==> config.mk <==
export PLATFORM = asap7
export DESIGN_NAME = ua_receive
export DESIGN_NICKNAME = d
export VERILOG_FILES = /design/src/rtl/ua_pkg.sv /design/src/rtl/ua_sync.sv /design/src/rtl/ua_receive.sv
export SDC_FILE = /design/constraint.sdc
export NUM_CORES = 1
export LEC_CHECK = 0
export BUFFER_PORTS_ARGS = -buffer_cell BUFx4_ASAP7_75t_R
export CAP_MARGIN = 20
export CORE_UTILIZATION = 40
export CORNER = BC
export DETAILED_ROUTE_END_ITERATION = 12
export SYNTH_ARGS = -nofsm -noshare
export SYNTH_HDL_FRONTEND = slang
export SYNTH_HIERARCHICAL = 1
export SYNTH_MINIMUM_KEEP_SIZE = 0
export SYNTH_SLANG_ARGS = --single-unit
==> constraint.sdc <==
# times in ps, capacitances in fF
create_clock -name Clock -period 280 [get_ports Clock]
set_input_delay 28 -clock Clock [delete_from_list [all_inputs] [get_ports Clock]]
set_output_delay 28 -clock Clock [all_outputs]
set_load 0.5 [all_outputs]
==> src/rtl/ua_pkg.sv <==
// ua_pkg: UART state encoding and counter sizing helper.
// Shared by ua_receive and the transmitter.
package ua_pkg;

    typedef enum logic [2:0] {
        IDLE,
        START,
        DATA,
        STOP,
        WAIT_IDLE
    } ua_state_e;

    localparam int UaDataBits = 8;

    // Smallest width able to hold value-1, never below one bit.
    function automatic int ua_log2(input int value);
        int w;
        w = 0;
        for (int i = 0; i < 31; i++) begin
            if ((1 << i) < value) begin
                w = i + 1;
            end
        end
        return (w < 1) ? 1 : w;
    endfunction

endpackage

==> src/rtl/ua_sync.sv <==
// ua_sync: two-flop synchronizer for an asynchronous input.
// Both flops reset to ResetValue so the line reads idle after reset.
module ua_sync #(
    parameter logic ResetValue = 1'b1
) (
    input  logic Clock,
    input  logic Reset,
    input  logic D_i,
    output logic Q_o
);

    logic meta_q;
    logic sync_q;

    always_ff @(posedge Clock) begin
        if (Reset) begin
            meta_q <= ResetValue;
            sync_q <= ResetValue;
        end else begin
            meta_q <= D_i;
            sync_q <= meta_q;
        end
    end

    assign Q_o = sync_q;

endmodule

==> src/rtl/ua_receive.sv <==
// ua_receive: 8N1 UART receiver with a valid/ready byte output.
// Define UA_RECEIVE_FRAMING_ERR_EN to drop bad-stop bytes and pulse FramingError.
module ua_receive #(
    parameter int ClockFreq = 100_000_000,
    parameter int BaudRate  = 115_200
) (
    input  logic       Clock,
    input  logic       Reset,
    input  logic       SIn,
`ifdef UA_RECEIVE_FRAMING_ERR_EN
    output logic       FramingError,
`endif
    output logic [7:0] DataOut,
    output logic       DataOutValid,
    input  logic       DataOutReady
);

    import ua_pkg::*;

    localparam int SymbolEdgeTime = ClockFreq / BaudRate;
    localparam int SampleTime     = SymbolEdgeTime / 2;
    localparam int CntW           = ua_log2(SymbolEdgeTime);

    localparam logic [CntW-1:0] EdgeLast   = CntW'(SymbolEdgeTime - 1);
    localparam logic [CntW-1:0] SampleLast = CntW'(SampleTime - 1);
    localparam logic [CntW-1:0] CntOne     = CntW'(1);

    logic                  sin_sync;
    logic                  sin_prev_q;

    ua_state_e             state_q;
    ua_state_e             state_d;
    logic [CntW-1:0]       cnt_q;
    logic [CntW-1:0]       cnt_d;
    logic [2:0]            bit_q;
    logic [2:0]            bit_d;
    logic [UaDataBits-1:0] shift_q;
    logic [UaDataBits-1:0] shift_d;
    logic [UaDataBits-1:0] dout_q;
    logic [UaDataBits-1:0] dout_d;
    logic                  valid_q;
    logic                  valid_d;

    logic                  done;
    logic                  stop_ok;
    logic                  deliver;

`ifdef UA_RECEIVE_FRAMING_ERR_EN
    logic                  fe_q;
    logic                  fe_d;
`endif

    ua_sync #(
        .ResetValue(1'b1)
    ) u_sync (
        .Clock(Clock),
        .Reset(Reset),
        .D_i  (SIn),
        .Q_o  (sin_sync)
    );

    always_comb begin
        state_d = state_q;
        cnt_d   = cnt_q + CntOne;
        bit_d   = bit_q;
        shift_d = shift_q;
        done    = 1'b0;
        stop_ok = 1'b0;
        unique case (state_q)
            IDLE: begin
                cnt_d = '0;
                if (sin_prev_q && !sin_sync) begin
                    state_d = START;
                end
            end
            START: begin
                if (cnt_q == SampleLast) begin
                    cnt_d   = '0;
                    bit_d   = '0;
                    state_d = sin_sync ? IDLE : DATA;
                end
            end
            DATA: begin
                if (cnt_q == EdgeLast) begin
                    cnt_d   = '0;
                    shift_d = {sin_sync, shift_q[UaDataBits-1:1]};
                    bit_d   = bit_q + 3'd1;
                    if (bit_q == 3'd7) begin
                        state_d = STOP;
                    end
                end
            end
            STOP: begin
                if (cnt_q == EdgeLast) begin
                    cnt_d   = '0;
                    done    = 1'b1;
                    stop_ok = sin_sync;
                    state_d = sin_sync ? IDLE : WAIT_IDLE;
                end
            end
            WAIT_IDLE: begin
                cnt_d = '0;
                if (sin_sync) begin
                    state_d = IDLE;
                end
            end
            default: begin
                cnt_d   = '0;
                state_d = IDLE;
            end
        endcase
    end

    // A finished byte is only taken when the output slot is free or
    // being drained this cycle; otherwise it is an overrun and dropped.
    always_comb begin
`ifdef UA_RECEIVE_FRAMING_ERR_EN
        deliver = done && stop_ok;
        fe_d    = done && !stop_ok;
`else
        deliver = done;
`endif
        dout_d  = dout_q;
        valid_d = valid_q;
        if (valid_q && DataOutReady) begin
            valid_d = 1'b0;
        end
        if (deliver && (!valid_q || DataOutReady)) begin
            dout_d  = shift_q;
            valid_d = 1'b1;
        end
    end

    always_ff @(posedge Clock) begin
        if (Reset) begin
            state_q    <= IDLE;
            cnt_q      <= '0;
            bit_q      <= '0;
            shift_q    <= '0;
            dout_q     <= '0;
            valid_q    <= 1'b0;
            sin_prev_q <= 1'b1;
`ifdef UA_RECEIVE_FRAMING_ERR_EN
            fe_q       <= 1'b0;
`endif
        end else begin
            state_q    <= state_d;
            cnt_q      <= cnt_d;
            bit_q      <= bit_d;
            shift_q    <= shift_d;
            dout_q     <= dout_d;
            valid_q    <= valid_d;
            sin_prev_q <= sin_sync;
`ifdef UA_RECEIVE_FRAMING_ERR_EN
            fe_q       <= fe_d;
`endif
        end
    end

    assign DataOut      = dout_q;
    assign DataOutValid = valid_q;
`ifdef UA_RECEIVE_FRAMING_ERR_EN
    assign FramingError = fe_q;
`endif

endmodule
Word level (Yosys, flattened, before mapping)
Index checks and enable logic that the tools add are counted.
{"block": "op_classes", "n_addsub": 2, "n_mul": 0, "n_div": 0, "n_lt_le_gt_ge": 0, "eq_ne": 13, "n_shift": 0, "mux": 19, "bitwise": 0, "reduce_logical": 13}
{"operator": "$mux W3", "count": 9}
{"operator": "$mux W10", "count": 2}
{"operator": "$pmux W10 S2", "count": 1}
{"operator": "$pmux W3 S5", "count": 1}
{"operator": "$add A10 B1 Y10 const B", "count": 1}
{"operator": "$eq A10 B10 Y1 const B", "count": 1}
{"operator": "$eq A10 B9 Y1 const B", "count": 1}
{"operator": "$ne A2 B2 Y1 const B", "count": 5}
{"operator": "$eq A3 B2 Y1 const B", "count": 2}
{"operator": "$eq A3 B3 Y1 const B", "count": 2}
{"operator": "$pmux W3 S2", "count": 1}
{"operator": "$reduce_and A6 Y1", "count": 1}
{"operator": "$mux W1", "count": 4}
{"operator": "$reduce_bool A2 Y1", "count": 2}
{"operator": "$add A3 B1 Y3 const B", "count": 1}
{"operator": "$eq A3 B1 Y1 const B", "count": 1}
{"operator": "$logic_and A1 B1 Y1", "count": 3}
{"operator": "$logic_not A3 Y1", "count": 1}
{"operator": "$reduce_and A3 Y1", "count": 1}
{"operator": "$logic_not A1 Y1", "count": 2}
{"operator": "$mux W2", "count": 1}
{"operator": "$ne A2 B1 Y1 const B", "count": 1}
{"operator": "$reduce_and A2 Y1", "count": 1}
{"operator": "$reduce_or A2 Y1", "count": 1}
{"operator": "$logic_or A1 B1 Y1", "count": 1}
{"block": "word_totals", "register_bits": 36, "latch_bits": 0, "mem_bits_rw": 0, "rom_bits": 0, "inputBits": 4, "out_inout_bits": 9, "elab_cells": 56, "mem_count": 0}

Logic depth before layout (Yosys ltp)
Gate-level depths: netlist (run 1).
{"block": "logic_depth", "word_depth": 5, "mapped_depth": 9, "ltp_nobuf": 6}

Hierarchy
The synthesis (run 1) kept the hierarchy.
{"mod": "ua_receive", "n_inst": 1, "cells_each": 181, "area_each_um2": 23.430, "seq_area_each_um2": 9.914}
{"mod": "ua_sync", "n_inst": 1, "cells_each": 6, "area_each_um2": 0.846, "seq_area_each_um2": 0.583}

Worst setup path before layout (run 1)
OpenSTA, ideal clock, no wires.
{"block": "synth_path", "path_type": "reg-to-reg", "start": "register cnt_q[1]", "end": "register dout_q[5], in the netlist DataOut[5]", "setup_time_ps": 15.2, "arrival_time_ps": 208.8, "required_time_ps": 264.8, "slack_ps": 56.0, "path_stages_with_launch": 9, "path_buffers": 3, "synth_period_minus_slack_ps": 224.0, "cell_sequence": "DFFHQNx1 OR4x1 OR5x1 BUFx3 OR4x1 BUFx6f BUFx12f NAND2x1 OA211x2"}
{"block": "synth_between", "elab_chain_len": 4}
{"element": "start, declared", "line": "ua_receive.sv:33", "text": "logic [CntW-1:0] cnt_q;"}
{"element": "start signal, assigned", "line": "ua_receive.sv:148", "text": "cnt_q <= cnt_d;"}
{"element": "$eq A10 B10 Y1", "line": "ua_receive.sv:94", "text": "if (cnt_q == EdgeLast) begin"}
{"element": "$mux W1", "line": "ua_receive.sv:94"}
{"element": "$mux W1", "line": "ua_receive.sv:69", "text": "unique case (state_q)"}
{"element": "$logic_and A1 B1 Y1", "line": "ua_receive.sv:128", "text": "if (deliver && (!valid_q || DataOutReady)) begin"}
{"element": "end signal, assigned", "line": "ua_receive.sv:151", "text": "dout_q <= dout_d;"}
{"element": "end, declared", "line": "ua_receive.sv:39", "text": "logic [UaDataBits-1:0] dout_q;"}
Every way passes these cells.
A chain may end at the register's enable or synchronous reset.

Worst setup path in the final report (run 1)
{"block": "layout_path", "start": "register cnt_q[1]", "end": "register dout_q[1], in the netlist DataOut[1]"}
The elaborated chain is that of the path after synthesis.

==> results.txt, run 1 <==
----------------------------------------------------
[Worst hold path]
  Class of the worst hold path ... primary input to register

[Clock tree]
  Gates resized, CTS repair ... 0
  Hold-fix buffers at CTS ... 0
  Number of buffers inserted to repair setup after CTS ... 0
  CTS root buffer ... BUFx2_ASAP7_75t_R
  CTS tree ... done
  Clock transition at the registers of the reported paths ... 26 ps
  Number of buffers created by CTS ... 5
  Bufs on Longest Clock Path ... 2
  Total number of clock tree sinks ... 36
  Clock Latency Late Sink ... 39 ps
  Count of H-tree levels built during CTS ... 2

[Worst setup path]
  Cell count of the worst reg-to-reg path ... 5
  Critical register-to-register path endpoint ... DataOut[1]
  Endpoint kind of the worst setup timing path ... register
  Slowest cell on the critical path ... OR4x1_ASAP7_75t_R
  Required time worst endpoint ... about 310 ps
  Data arrival, critical path ... between 200 and 300 ps
  Critical Path, Cell by Cell ... OR4x1 > OR5x1 > OR4x1 > NAND2x1 > OA211x2
  Critical path launch point ... cnt_q[1]
  RR Startpoint ... cnt_q[1]
  Worst path most repeated cell ... OR4x1_ASAP7_75t_R
  Setup crit start kind ... register
  Setup slack on the worst flop-to-flop path ... around 27 ps
  Delay contributed by the slowest stage of the critical path ... around 66 ps
  Maximum fanout encountered on the critical timing path ... 16
  Type of the worst setup path ... register to register
  End point of the critical path ... DataOut[1]

[STA]
  Min Clock Period, post-route ... ~250 ps
  Rel. slew slack ... ~69%
  Final Hold Fails ... 0
  Number of max-slew violations in the final report ... 0
  Worst clock skew on the final layout ... between 4 and 5 ps
  Setup repair after global routing missed its margin ... false
  Final-report setup violation count ... 0
  Crit share post-route ... around 90%
  Maximum achievable frequency ... 3950 MHz
  Transition at the pin with the smallest max-transition slack ... roughly 98 ps
  Setup TNS Final ... 0 ps

[Synthesis]
  Warnings, synthesis ... 33
  Cell type contributing the most total cell area after synthesis ... DFFHQNx1_ASAP7_75t_R
  Most numerous cell in the Yosys netlist ... DFFHQNx1_ASAP7_75t_R
  Synthesized flop and latch total ... 36
  Cell types with the largest area share after synthesis ... DFFHQNx1_ASAP7_75t_R, OA211x2_ASAP7_75t_R, NAND2x1_ASAP7_75t_R
  Proportion of netlist area held by the largest area contributor ... between 40 and 50%
  Total standard cell area after synthesis ... about 24 um2
  Share of synthesized flip-flops with an asynchronous set or reset ... 0%
  Dominant register cell in the synthesized netlist ... DFFHQNx1_ASAP7_75t_R
  Post-Synthesis Mean Instance Area ... roughly 0.13 um2
  Sequential share of the synthesized area ... around 43%
  Leading cell types by count after synthesis ... DFFHQNx1_ASAP7_75t_R, INVx1_ASAP7_75t_R, NAND2x1_ASAP7_75t_R, OA211x2_ASAP7_75t_R, OR3x1_ASAP7_75t_R
  Mapped Nets ... between 150 and 200
  Gate count of the mapped netlist ... between 150 and 200
  Distinct cell type count after synthesis ... 26

[Global route]
  Via count of the first global-routing pass ... ~1500
  All-layer global routing usage ... 4.88%
  Largest net degree at the start of global routing ... 21
  Overall overflow remaining after global route ... 0
  Global-route wire length before repair ... 621 um

[Detailed routing]
  Final wirelength ... approximately 360 um
  First-pass iteration count of the detailed router ... 2
  DRC violation total after the first TritonRoute iteration ... 56
  Per-cell routed wire length ... between 1 and 1.5 um
  Post-route DRC ... 0
  Overall via count from detail_route ... between 1500 and 2000
  DR vias/cell ... just over 6
  Antenna Nets Post-Route ... 0

[Run status]
  Result of the run ... finished, final reports clean

[Finish]
  Ratio of cells with drive above 1 in the final layout ... between 30 and 40%
  Signed area change from the synthesized netlist to the final layout ... 10.2%
  Count of inserted antenna diode cells ... 0
  Final Net Count ... around 200
  Cell area after layout ... 26.8 um2
  Number of filler instances in the final layout ... 297

[Floorplanning]
  Area of the die ... ~96 um2
  Site Rows ... 28
  Width of the chip ... about 10 um
  IO Pins ... 13
  Die outline height ... around 10 um
  Initial core utilization ... 41.6%
  Core box area ... approximately 60 um2

[Place]
  Count of buffers from port buffering ... 12
  Post-DP HPWL ... ~260 um
  DP Area ... 26.1 um2
  Last weighted congestion value of the routability-driven placer ... 0.532

[Power]
  Max rail drop VDD ... about 2700 uV
  Power density cells ... approximately 14000 nW/um2
  Leakage ... approximately 17 nW

[Job]
  Total of max-cap violations ... 0

----------------------------------------------------
-- cell usage in the layout (no fill, tap or decap), types with 2 or more instances in the layout --
cell type | synthesis | routed
AND2x2_ASAP7_75t_R | 6 | 6
AND3x1_ASAP7_75t_R | 7 | 7
AND4x1_ASAP7_75t_R | 2 | 2
AND5x1_ASAP7_75t_R | 2 | 2
AO21x1_ASAP7_75t_R | 3 | 3
BUFx2_ASAP7_75t_R | 4 | 5
BUFx3_ASAP7_75t_R | 1 | 2
BUFx4_ASAP7_75t_R | 0 | 12
BUFx4f_ASAP7_75t_R | 0 | 2
DFFHQNx1_ASAP7_75t_R | 36 | 36
INVx1_ASAP7_75t_R | 31 | 31
NAND2x1_ASAP7_75t_R | 23 | 23
NOR2x1_ASAP7_75t_R | 7 | 7
NOR3x1_ASAP7_75t_R | 3 | 3
OA211x2_ASAP7_75t_R | 19 | 19
OA21x2_ASAP7_75t_R | 3 | 3
OAI21x1_ASAP7_75t_R | 5 | 5
OR2x2_ASAP7_75t_R | 6 | 6
OR3x1_ASAP7_75t_R | 9 | 9
OR4x1_ASAP7_75t_R | 5 | 5
OR5x1_ASAP7_75t_R | 3 | 3
XNOR2x2_ASAP7_75t_R | 3 | 3
-- report_power, final --
| group | switching, mW | leakage [nW] | internal [mW] | total [mW] |
|---|---|---|---|---|
| Clock | 0.0670 | 0.440 | 0.0432 | 0.110 |
| Sequential | 0.00539 | 5.84 | 0.201 | 0.206 |
| Combinational | 0.0328 | 10.3 | 0.0276 | 0.0604 |
-- how the worst min path moves through the flow --
stage,startpoint,end,slack (ps),cells after the start
after CTS,SIn,u_sync/meta_q,6,2
after detailed placement,u_sync/meta_q,u_sync/Q_o,31,1
after global placement,u_sync/meta_q,u_sync/Q_o,31,1
after floorplan,Reset,u_sync/Q_o,27,2
final,SIn,u_sync/meta_q,7,2
after global routing,SIn,u_sync/meta_q,5,2
-- layout make-up --
cell class                 instances  area, um2  area share (%)
clock buffer                       7      0.598            2.23
clock inverter                     1     0.0729           0.272
inverter                          31       1.36            5.07
multi-input combinational        110       11.2            41.9
sequential                        36       10.5            39.2
tap                               56       1.63            6.10
timing repair buffer              14       1.40            5.23
-- worst max-delay path, delay by kind of cell (launching register included) --
kind,cells,cell delay [ps]
flip-flops,1,54
AND/OR/NAND/NOR,4,164
AO/OA/AOI/OAI,1,22
-- logic make-up after synthesis --
kind of cell / synth area share (%)
AOI/OAI and AO/OA: 14.4
buffers and inverters: 10.6
and+or+nand+nor: 29.1
DFF: 43.2
xor gates and xnor gates: 2.64
-- sequential cells by signal, indices dropped and copies added, names as in the netlist --
signal	flops
u_sync/meta_q	1
shift_q	8
cnt_q	10
u_sync/Q_o	1
state_q	3
DataOutValid	1
DataOut	8
bit_q	3
sin_prev_q	1
-- routing by layer --
layer,track usage (%),up-vias,wire length [um]
M6,0,0,0
M3,9.79,61,181
M7,0,-,0
M1,-,644,-
M4,2.01,10,20
M5,1.48,0,8
M2,10.4,836,152
-- through the flow --
step / instances / power [mW] / setup slack (ps) / util, % / hold slack (ps)
floorplan: 187 / 0.270 / 56.0 / - / 27.1
global placement: 247 / 0.273 / 33.2 / 44.7 / 30.8
detailed placement: 247 / 0.274 / 27.4 / 44.7 / 31.4
CTS: 255 / 0.379 / 27.3 / 45.8 / 6.29
global route: 255 / 0.387 / 20.1 / 45.8 / 4.71
finish: 255 / 0.376 / 26.9 / 45.8 / 7.42
Note: power is estimated with default switching activity, not from simulation.
==> inputs of run 2 (changes only) <==
==> constraint.sdc (replaced) <==
# times in ps, capacitances in fF
create_clock -name Clock -period 260 [get_ports Clock]
set_input_delay 26 -clock Clock [delete_from_list [all_inputs] [get_ports Clock]]
set_output_delay 26 -clock Clock [all_outputs]
set_load 0.5 [all_outputs]
==> run 2 against run 1 <==
Largest cell class unchanged. Total power grew 6.2%. Critical path type unchanged. Largest power group unchanged. Final area grew 0.49%. Sequential cell count is the same. Final cell count grew 0.78%. Sequential power grew 8%. Clock power is essentially flat. Critical endpoint unchanged. Setup slack gained 5.2 ps. Register-to-register slack gained 5 ps.
==> results.txt, run 2 (synthesis gave the netlist of run 1 again) <==
----------------------------------------------------
[Finish]
  Flip-flop count of the largest register, all copies and words added ... 10 (unchanged)
  Ratio of cells with drive above 1 in the final layout ... 31.8% (+0.69 points)
  Most used cells in the layout excluding fill and tap cells ... DFFHQNx1_ASAP7_75t_R, INVx1_ASAP7_75t_R, NAND2x1_ASAP7_75t_R
  Final Net Count ... 204 (+0.99%)
  Most frequent standard cell in the layout excluding fill and tap cells ... DFFHQNx1_ASAP7_75t_R
  Signed area change from the synthesized netlist to the final layout ... 10.7%
  Count of inserted antenna diode cells ... 0 (unchanged)
  Register ranked first by flip-flop count ... cnt_q
  Number of filler instances in the final layout ... 325 (+9.4%)

[Worst setup path]
  Data arrival, critical path ... 258 ps (-26 ps)
  RR Startpoint ... cnt_q[5]
  Critical register-to-register path endpoint ... DataOut[1]
  Setup slack on the worst flop-to-flop path ... 32 ps (+5 ps)
  Endpoint kind of the worst setup timing path ... register
  Cell count of the worst reg-to-reg path ... 6 (+1)
  Type of the worst setup path ... register to register
  Maximum fanout encountered on the critical timing path ... 16 (unchanged)
  Setup crit start kind ... register
  Required time worst endpoint ... 290 ps (-21 ps)

[Floorplanning]
  Site Rows ... 28 (unchanged)
  Die outline height ... 9.79 um (unchanged)
  Core box area ... 58.4 um2 (unchanged)
  Initial core utilization ... 41.6% (unchanged)
  Area of the die ... 95.8 um2 (unchanged)
  Width of the chip ... 9.79 um (unchanged)
  IO Pins ... 13 (unchanged)

[Global route]
  Overall overflow remaining after global route ... 0 (unchanged)
  Via count of the first global-routing pass ... 1492 (-1.6%)
  Global-route wire length before repair ... 630 um (+1.4%)
  Largest net degree at the start of global routing ... 21 (unchanged)
  All-layer global routing usage ... 4.87% (-0.0092 points)

[Worst hold path]
  Hold Crit Start ... SIn
  Hold Path End ... u_sync/meta_q
  Class of the worst hold path ... primary input to register
  Cells on Worst Hold Path ... 2 (unchanged)

[Power]
  Switching share of total power ... 27.3% (-0.60 points)
  Leakage ... 16.8 nW (+1.6%)
  Switch Pwr ... 0.109 mW (+4.0%)
  Reg power frac ... 55.4% (+0.7 points)
  Portion of total power attributed to the clock network ... 28.4% (-0.8 points)
  Max rail drop VDD ... 3110 uV (+14%)
  Post-route total power ... 0.400 mW (+6.2%)
  Power density cells ... 14900 nW/um2 (+5.7%)
  Internal ... 0.291 mW (+7.1%)
  Gate power share ... 16.2% (+0.2 points)

[Detailed routing]
  Final wirelength ... 369 um (+1.9%)
  Overall via count from detail_route ... 1529 (-1.4%)
  First-pass iteration count of the detailed router ... 3 (+1)
  DR vias/cell ... 5.95 (-2.2%)
  Antenna Nets Post-Route ... 0 (unchanged)
  DRC violation total after the first TritonRoute iteration ... 18 (-68%)
  Per-cell routed wire length ... 1.44 um (+1.1%)
  Post-route DRC ... 0 (unchanged)

[Clock tree]
  Clock transition at the registers of the reported paths ... 25 ps (-2 ps)
  CTS tree ... done
  Number of buffers inserted to repair setup after CTS ... 0 (unchanged)
  Hold-fix buffers at CTS ... 0 (unchanged)
  Number of buffers created by CTS ... 5 (unchanged)
  CTS root buffer ... BUFx2_ASAP7_75t_R
  Bufs on Longest Clock Path ... 2 (unchanged)
  Clock Latency Late Sink ... 38 ps (about the same)
  Count of H-tree levels built during CTS ... 2 (unchanged)
  Gates resized, CTS repair ... 0 (unchanged)
  Total number of clock tree sinks ... 36 (unchanged)

[STA]
  Number of max-slew violations in the final report ... 0 (unchanged)
  Maximum achievable frequency ... 4390 MHz (+11%)
  Setup TNS Final ... 0 ps (unchanged)
  Transition at the pin with the smallest max-transition slack ... 85.1 ps (-13.4 ps)
  Worst clock skew on the final layout ... 3.44 ps (-0.586 ps)
  Final-report setup violation count ... 0 (unchanged)
  Crit share post-route ... 87.7% (-2.7 points)
  Final Hold Fails ... 0 (unchanged)
  Min Clock Period, post-route ... 228 ps (-25.2 ps)
  Rel. slew slack ... 73.4% (+4.2 points)
  Setup repair after global routing missed its margin ... false

[Run status]
  Result of the run ... finished, final reports clean

[Place]
  Count of buffers from port buffering ... 12 (unchanged)
  Last weighted congestion value of the routability-driven placer ... 0.534 (+0.34%)
  Post-DP HPWL ... 270 um (+2.5%)

[Job]
  Total of max-cap violations ... 0 (unchanged)

----------------------------------------------------
## run 2: layout make-up
cell class,instances,area [um2],share of cell area (%)
inverter,31,1.36,5.04
multi-input combinational,110,11.2,41.6
clock buffer,8,0.627,2.33
sequential,36,10.5,39.0
tap,56,1.63,6.07
timing repair buffer,16,1.57,5.86
## run 2: layer usage
metal / GRT usage [%] / up-vias / routed length (um)
M1: - / 648 / -
M2: 10.5 / 822 / 156
M3: 9.95 / 51 / 186
M4: 1.97 / 8 / 20
M5: 1.14 / 0 / 6
M6: 0 / 0 / 0
M7: 0 / - / 0
## run 2: how the worst max path moves through the flow
stage	startpoint	to	slack, ps
2_1_floorplan	cnt_q[1]	DataOut[5]	36
3_3_place_gp	cnt_q[5]	DataOut[1]	36
3_5_place_dp	cnt_q[5]	DataOut[1]	32
4_1_cts	cnt_q[5]	DataOut[1]	33
5_1_grt	cnt_q[5]	DataOut[4]	28
6_report	cnt_q[5]	DataOut[1]	32
## run 2: critical path: stages (launching register included)
cell                  delay, ps
DFFHQNx1_ASAP7_75t_R         52
OR4x1_ASAP7_75t_R            30
OR5x1_ASAP7_75t_R            49
OR4x1_ASAP7_75t_R            31
BUFx3_ASAP7_75t_R            24
NAND2x1_ASAP7_75t_R          11
OA211x2_ASAP7_75t_R          20
## run 2: metrics by stage
step | hold WS, ps | utilization, % | std cells | setup WS, ps | area [um2]
finish | 6.04 | 46.1 | 257 | 32.1 | 26.9
global route | 3.21 | 46.1 | 257 | 27.7 | 26.9
CTS | 5.06 | 46.1 | 257 | 33.5 | 26.9
detailed placement | 31.0 | 45.0 | 249 | 32.3 | 26.3
global placement | 30.8 | 45.0 | 249 | 35.5 | 26.3
floorplan | 25.1 | - | 187 | 36.0 | 24.3
## run 2: power by group through the flow
stage,clock (mW),combinational [mW],sequential [mW]
floorplan,0,0.0612,0.230
global placement,0,0.0637,0.230
detailed placement,0,0.0649,0.230
CTS,0.115,0.0650,0.222
global route,0.120,0.0678,0.222
finish,0.113,0.0649,0.222
==> inputs of run 3 (changes only) <==
--- a/config.mk
+++ b/config.mk
@@ -5,11 +5,12 @@
 export SDC_FILE = /design/constraint.sdc
 export NUM_CORES = 1
 export LEC_CHECK = 0
-export BUFFER_PORTS_ARGS = -buffer_cell BUFx4_ASAP7_75t_R
+export BUFFER_PORTS_ARGS = -buffer_cell BUFx2_ASAP7_75t_R
 export CAP_MARGIN = 20
-export CORE_UTILIZATION = 40
+export CORE_UTILIZATION = 59
 export CORNER = BC
 export DETAILED_ROUTE_END_ITERATION = 12
+export PLACE_DENSITY = 0.8
 export SYNTH_ARGS = -nofsm -noshare
 export SYNTH_HDL_FRONTEND = slang
 export SYNTH_HIERARCHICAL = 1
==> run 3 against run 2 <==
Count of clock-buffer cells in the layout shrank 1. Final area shrank 0.65%. Non-clock buffer count is 2 higher. Die area down 26%. Worst hold slack lost 0.98 ps. Fmax fell by 0.53%. Final cell count down 3.1%. Highest routed layer unchanged.
==> results.txt, run 3 (synthesis gave the netlist of run 1 again) <==
----------------------------------------------------
[STA]
  Final Hold Fails ... 0 (unchanged)
  Crit share post-route ... 88.1% (+0.47 points)
  Worst-case hold slack ... 5.06 ps (-0.978 ps)
  Setup repair after global routing missed its margin ... false
  Transition at the pin with the smallest max-transition slack ... 79.7 ps (-5.43 ps)
  Worst clock skew on the final layout ... 4.29 ps (+0.854 ps)
  Final-report setup violation count ... 0 (unchanged)
  Maximum achievable frequency ... 4360 MHz (-0.53%)
  Number of max-slew violations in the final report ... 0 (unchanged)
  Setup TNS Final ... 0 ps (unchanged)
  Rel. slew slack ... 75.1% (+1.7 points)
  Min Clock Period, post-route ... 229 ps (+1.22 ps)

[Power]
  Power density cells ... 16600 nW/um2 (+12%)
  Leakage ... 16.9 nW (+0.69%)
  Max rail drop VDD ... 6420 uV (+110%)

[Global route]
  Global-route wire length before repair ... 630 um (unchanged)
  M2 layer usage reported by global route ... 14.8% (+4.3 points)
  Overall overflow remaining after global route ... 0 (unchanged)
  Most heavily used metal layer in global routing ... M2
  Global-route track usage on M3 ... 14.3% (+4.4 points)
  Largest net degree at the start of global routing ... 21 (unchanged)
  M4 global-route usage ... 2.76% (+0.79 points)
  All-layer global routing usage ... 6.99% (+2.1 points)
  Via count of the first global-routing pass ... 1540 (+3.2%)

[Finish]
  Number of filler instances in the final layout ... 209 (-36%)
  Final Net Count ... 206 (+0.98%)
  Flip-flop count of the largest register, all copies and words added ... 10 (unchanged)
  Most used cells in the layout excluding fill and tap cells ... DFFHQNx1_ASAP7_75t_R, INVx1_ASAP7_75t_R, NAND2x1_ASAP7_75t_R
  Register ranked first by flip-flop count ... cnt_q
  Ratio of cells with drive above 1 in the final layout ... 32.5% (+0.67 points)
  Signed area change from the synthesized netlist to the final layout ... 10.0%
  Count of inserted antenna diode cells ... 0 (unchanged)
  Most frequent standard cell in the layout excluding fill and tap cells ... DFFHQNx1_ASAP7_75t_R

[Detailed routing]
  Per-cell routed wire length ... 1.46 um (+1.8%)
  DR WL M3 ... 187 um (+0.54%)
  Wire length on M4 ... 24 um (+20%)
  Final wirelength ... 364 um (-1.4%)
  DRT M2 WL ... 142 um (-9.0%)
  Antenna Nets Post-Route ... 0 (unchanged)
  First-pass iteration count of the detailed router ... 3 (unchanged)
  DR vias/cell ... 6.24 (+4.9%)
  Overall via count from detail_route ... 1554 (+1.6%)
  Post-route DRC ... 0 (unchanged)
  DRC violation total after the first TritonRoute iteration ... 16 (-2)

[Floorplanning]
  Area of the die ... 70.8 um2 (-26%)
  IO Pins ... 13 (unchanged)
  Width of the chip ... 8.41 um (-14%)
  Core box area ... 39.6 um2 (-32%)
  Site Rows ... 23 (-18%)
  Initial core utilization ... 61.3% (+20 points)
  Die outline height ... 8.41 um (-14%)

[Clock tree]
  Clock transition at the registers of the reported paths ... 28 ps (+3 ps)
  Number of buffers created by CTS ... 5 (unchanged)
  Count of H-tree levels built during CTS ... 2 (unchanged)
  Total number of clock tree sinks ... 36 (unchanged)
  Clock Latency Late Sink ... 40 ps (about the same)
  CTS root buffer ... BUFx2_ASAP7_75t_R
  CTS tree ... done
  Bufs on Longest Clock Path ... 2 (unchanged)

[Worst setup path]
  Required time worst endpoint ... 291 ps (about the same)
  Delay contributed by the slowest stage of the critical path ... 52 ps (about the same)
  Type of the worst setup path ... register to register
  Critical Path, Cell by Cell ... OR4x1 > OR5x1 > OR4x1 > BUFx3 > NAND2x1 > OA211x2
  Slowest cell on the critical path ... DFFHQNx1_ASAP7_75t_R
  Endpoint kind of the worst setup timing path ... register
  Maximum fanout encountered on the critical timing path ... 16 (unchanged)
  Setup crit start kind ... register
  Data arrival, critical path ... 260 ps (+2 ps)
  Worst path most repeated cell ... OR4x1_ASAP7_75t_R

[Job]
  Total of max-cap violations ... 0 (unchanged)

[Place]
  Post-DP HPWL ... 268 um (-0.59%)
  Count of buffers from port buffering ... 12 (unchanged)
  Last weighted congestion value of the routability-driven placer ... 0.478 (-11%)

[Worst hold path]
  Class of the worst hold path ... primary input to register

[Run status]
  Result of the run ... finished, final reports clean

----------------------------------------------------
==> run 3: changes by cell type in the layout (fill, tap and decap cells not counted) <==
| cell | delta |
|---|---|
| BUFx4_ASAP7_75t_R | -12 |
| BUFx3_ASAP7_75t_R | +1 |
| BUFx4f_ASAP7_75t_R | -1 |
| BUFx2_ASAP7_75t_R | +11 |
| BUFx12_ASAP7_75t_R | +2 |
| INVx5_ASAP7_75t_R | +1 |
==> run 3: area by class of cell <==
cell class / instances / area (um2) / area share, %
multi-input combinational: 110 / 11.2 / 41.9
sequential: 36 / 10.5 / 39.3
timing repair buffer: 18 / 1.39 / 5.19
inverter: 31 / 1.36 / 5.08
tap: 46 / 1.34 / 5.02
clock buffer: 7 / 0.831 / 3.11
clock inverter: 1 / 0.102 / 0.382
==> run 3: per-stage QoR <==
stage / instance area, um2 / power [mW] / instances / worst slack [ps] / util (%)
floorplan: 24.3 / 0.291 / 187 / 36.0 / -
global placement: 25.7 / 0.293 / 240 / 36.9 / 65.0
detailed placement: 25.7 / 0.294 / 240 / 32.2 / 65.0
CTS: 26.7 / 0.444 / 249 / 32.4 / 67.5
global route: 26.7 / 0.453 / 249 / 25.9 / 67.5
finish: 26.7 / 0.444 / 249 / 30.9 / 67.5
==> run 3: repair_timing <==
| item | in CTS | in global routing |
|---|---|---|
| resized for setup | 0 | 0 |
| hold endpoints to repair | 1 | 0 |
| hold buffers | 1 | 0 |
| setup buffers | 0 | 0 |
==> run 3: routing by layer <==
metal  up-vias  part of all wire [%]
M1         652                     -
M2         829                    39
M3          60                    51
M4          13                   6.6
M5           0                   2.7
M6           0                     0
M7           -                     0
==> run 3: final timing paths <==
path	from	to	slack [ps]	cells past startpoint
min	Reset	u_sync/Q_o	5	3
min reg2reg	u_sync/meta_q	u_sync/Q_o	32	1
max reg2reg	cnt_q[5]	DataOut[4]	31	6
max	cnt_q[5]	DataOut[4]	31	6
==> run 3: report_power, final <==
group | switching (mW) | internal [mW] | leakage [nW]
sequential | 0.00583 | 0.216 | 5.84
clock | 0.0755 | 0.0813 | 0.756
combinational | 0.0357 | 0.0294 | 10.3
total | 0.117 | 0.327 | 16.9
==> run 3: worst max-delay path, delay by kind of cell (launching register included) <==
family	cells	cell delay (ps)
buffers and inverters	1	25
AND/OR/NAND/NOR	4	120
flip-flops	1	52
AO/OA/AOI/OAI	1	20
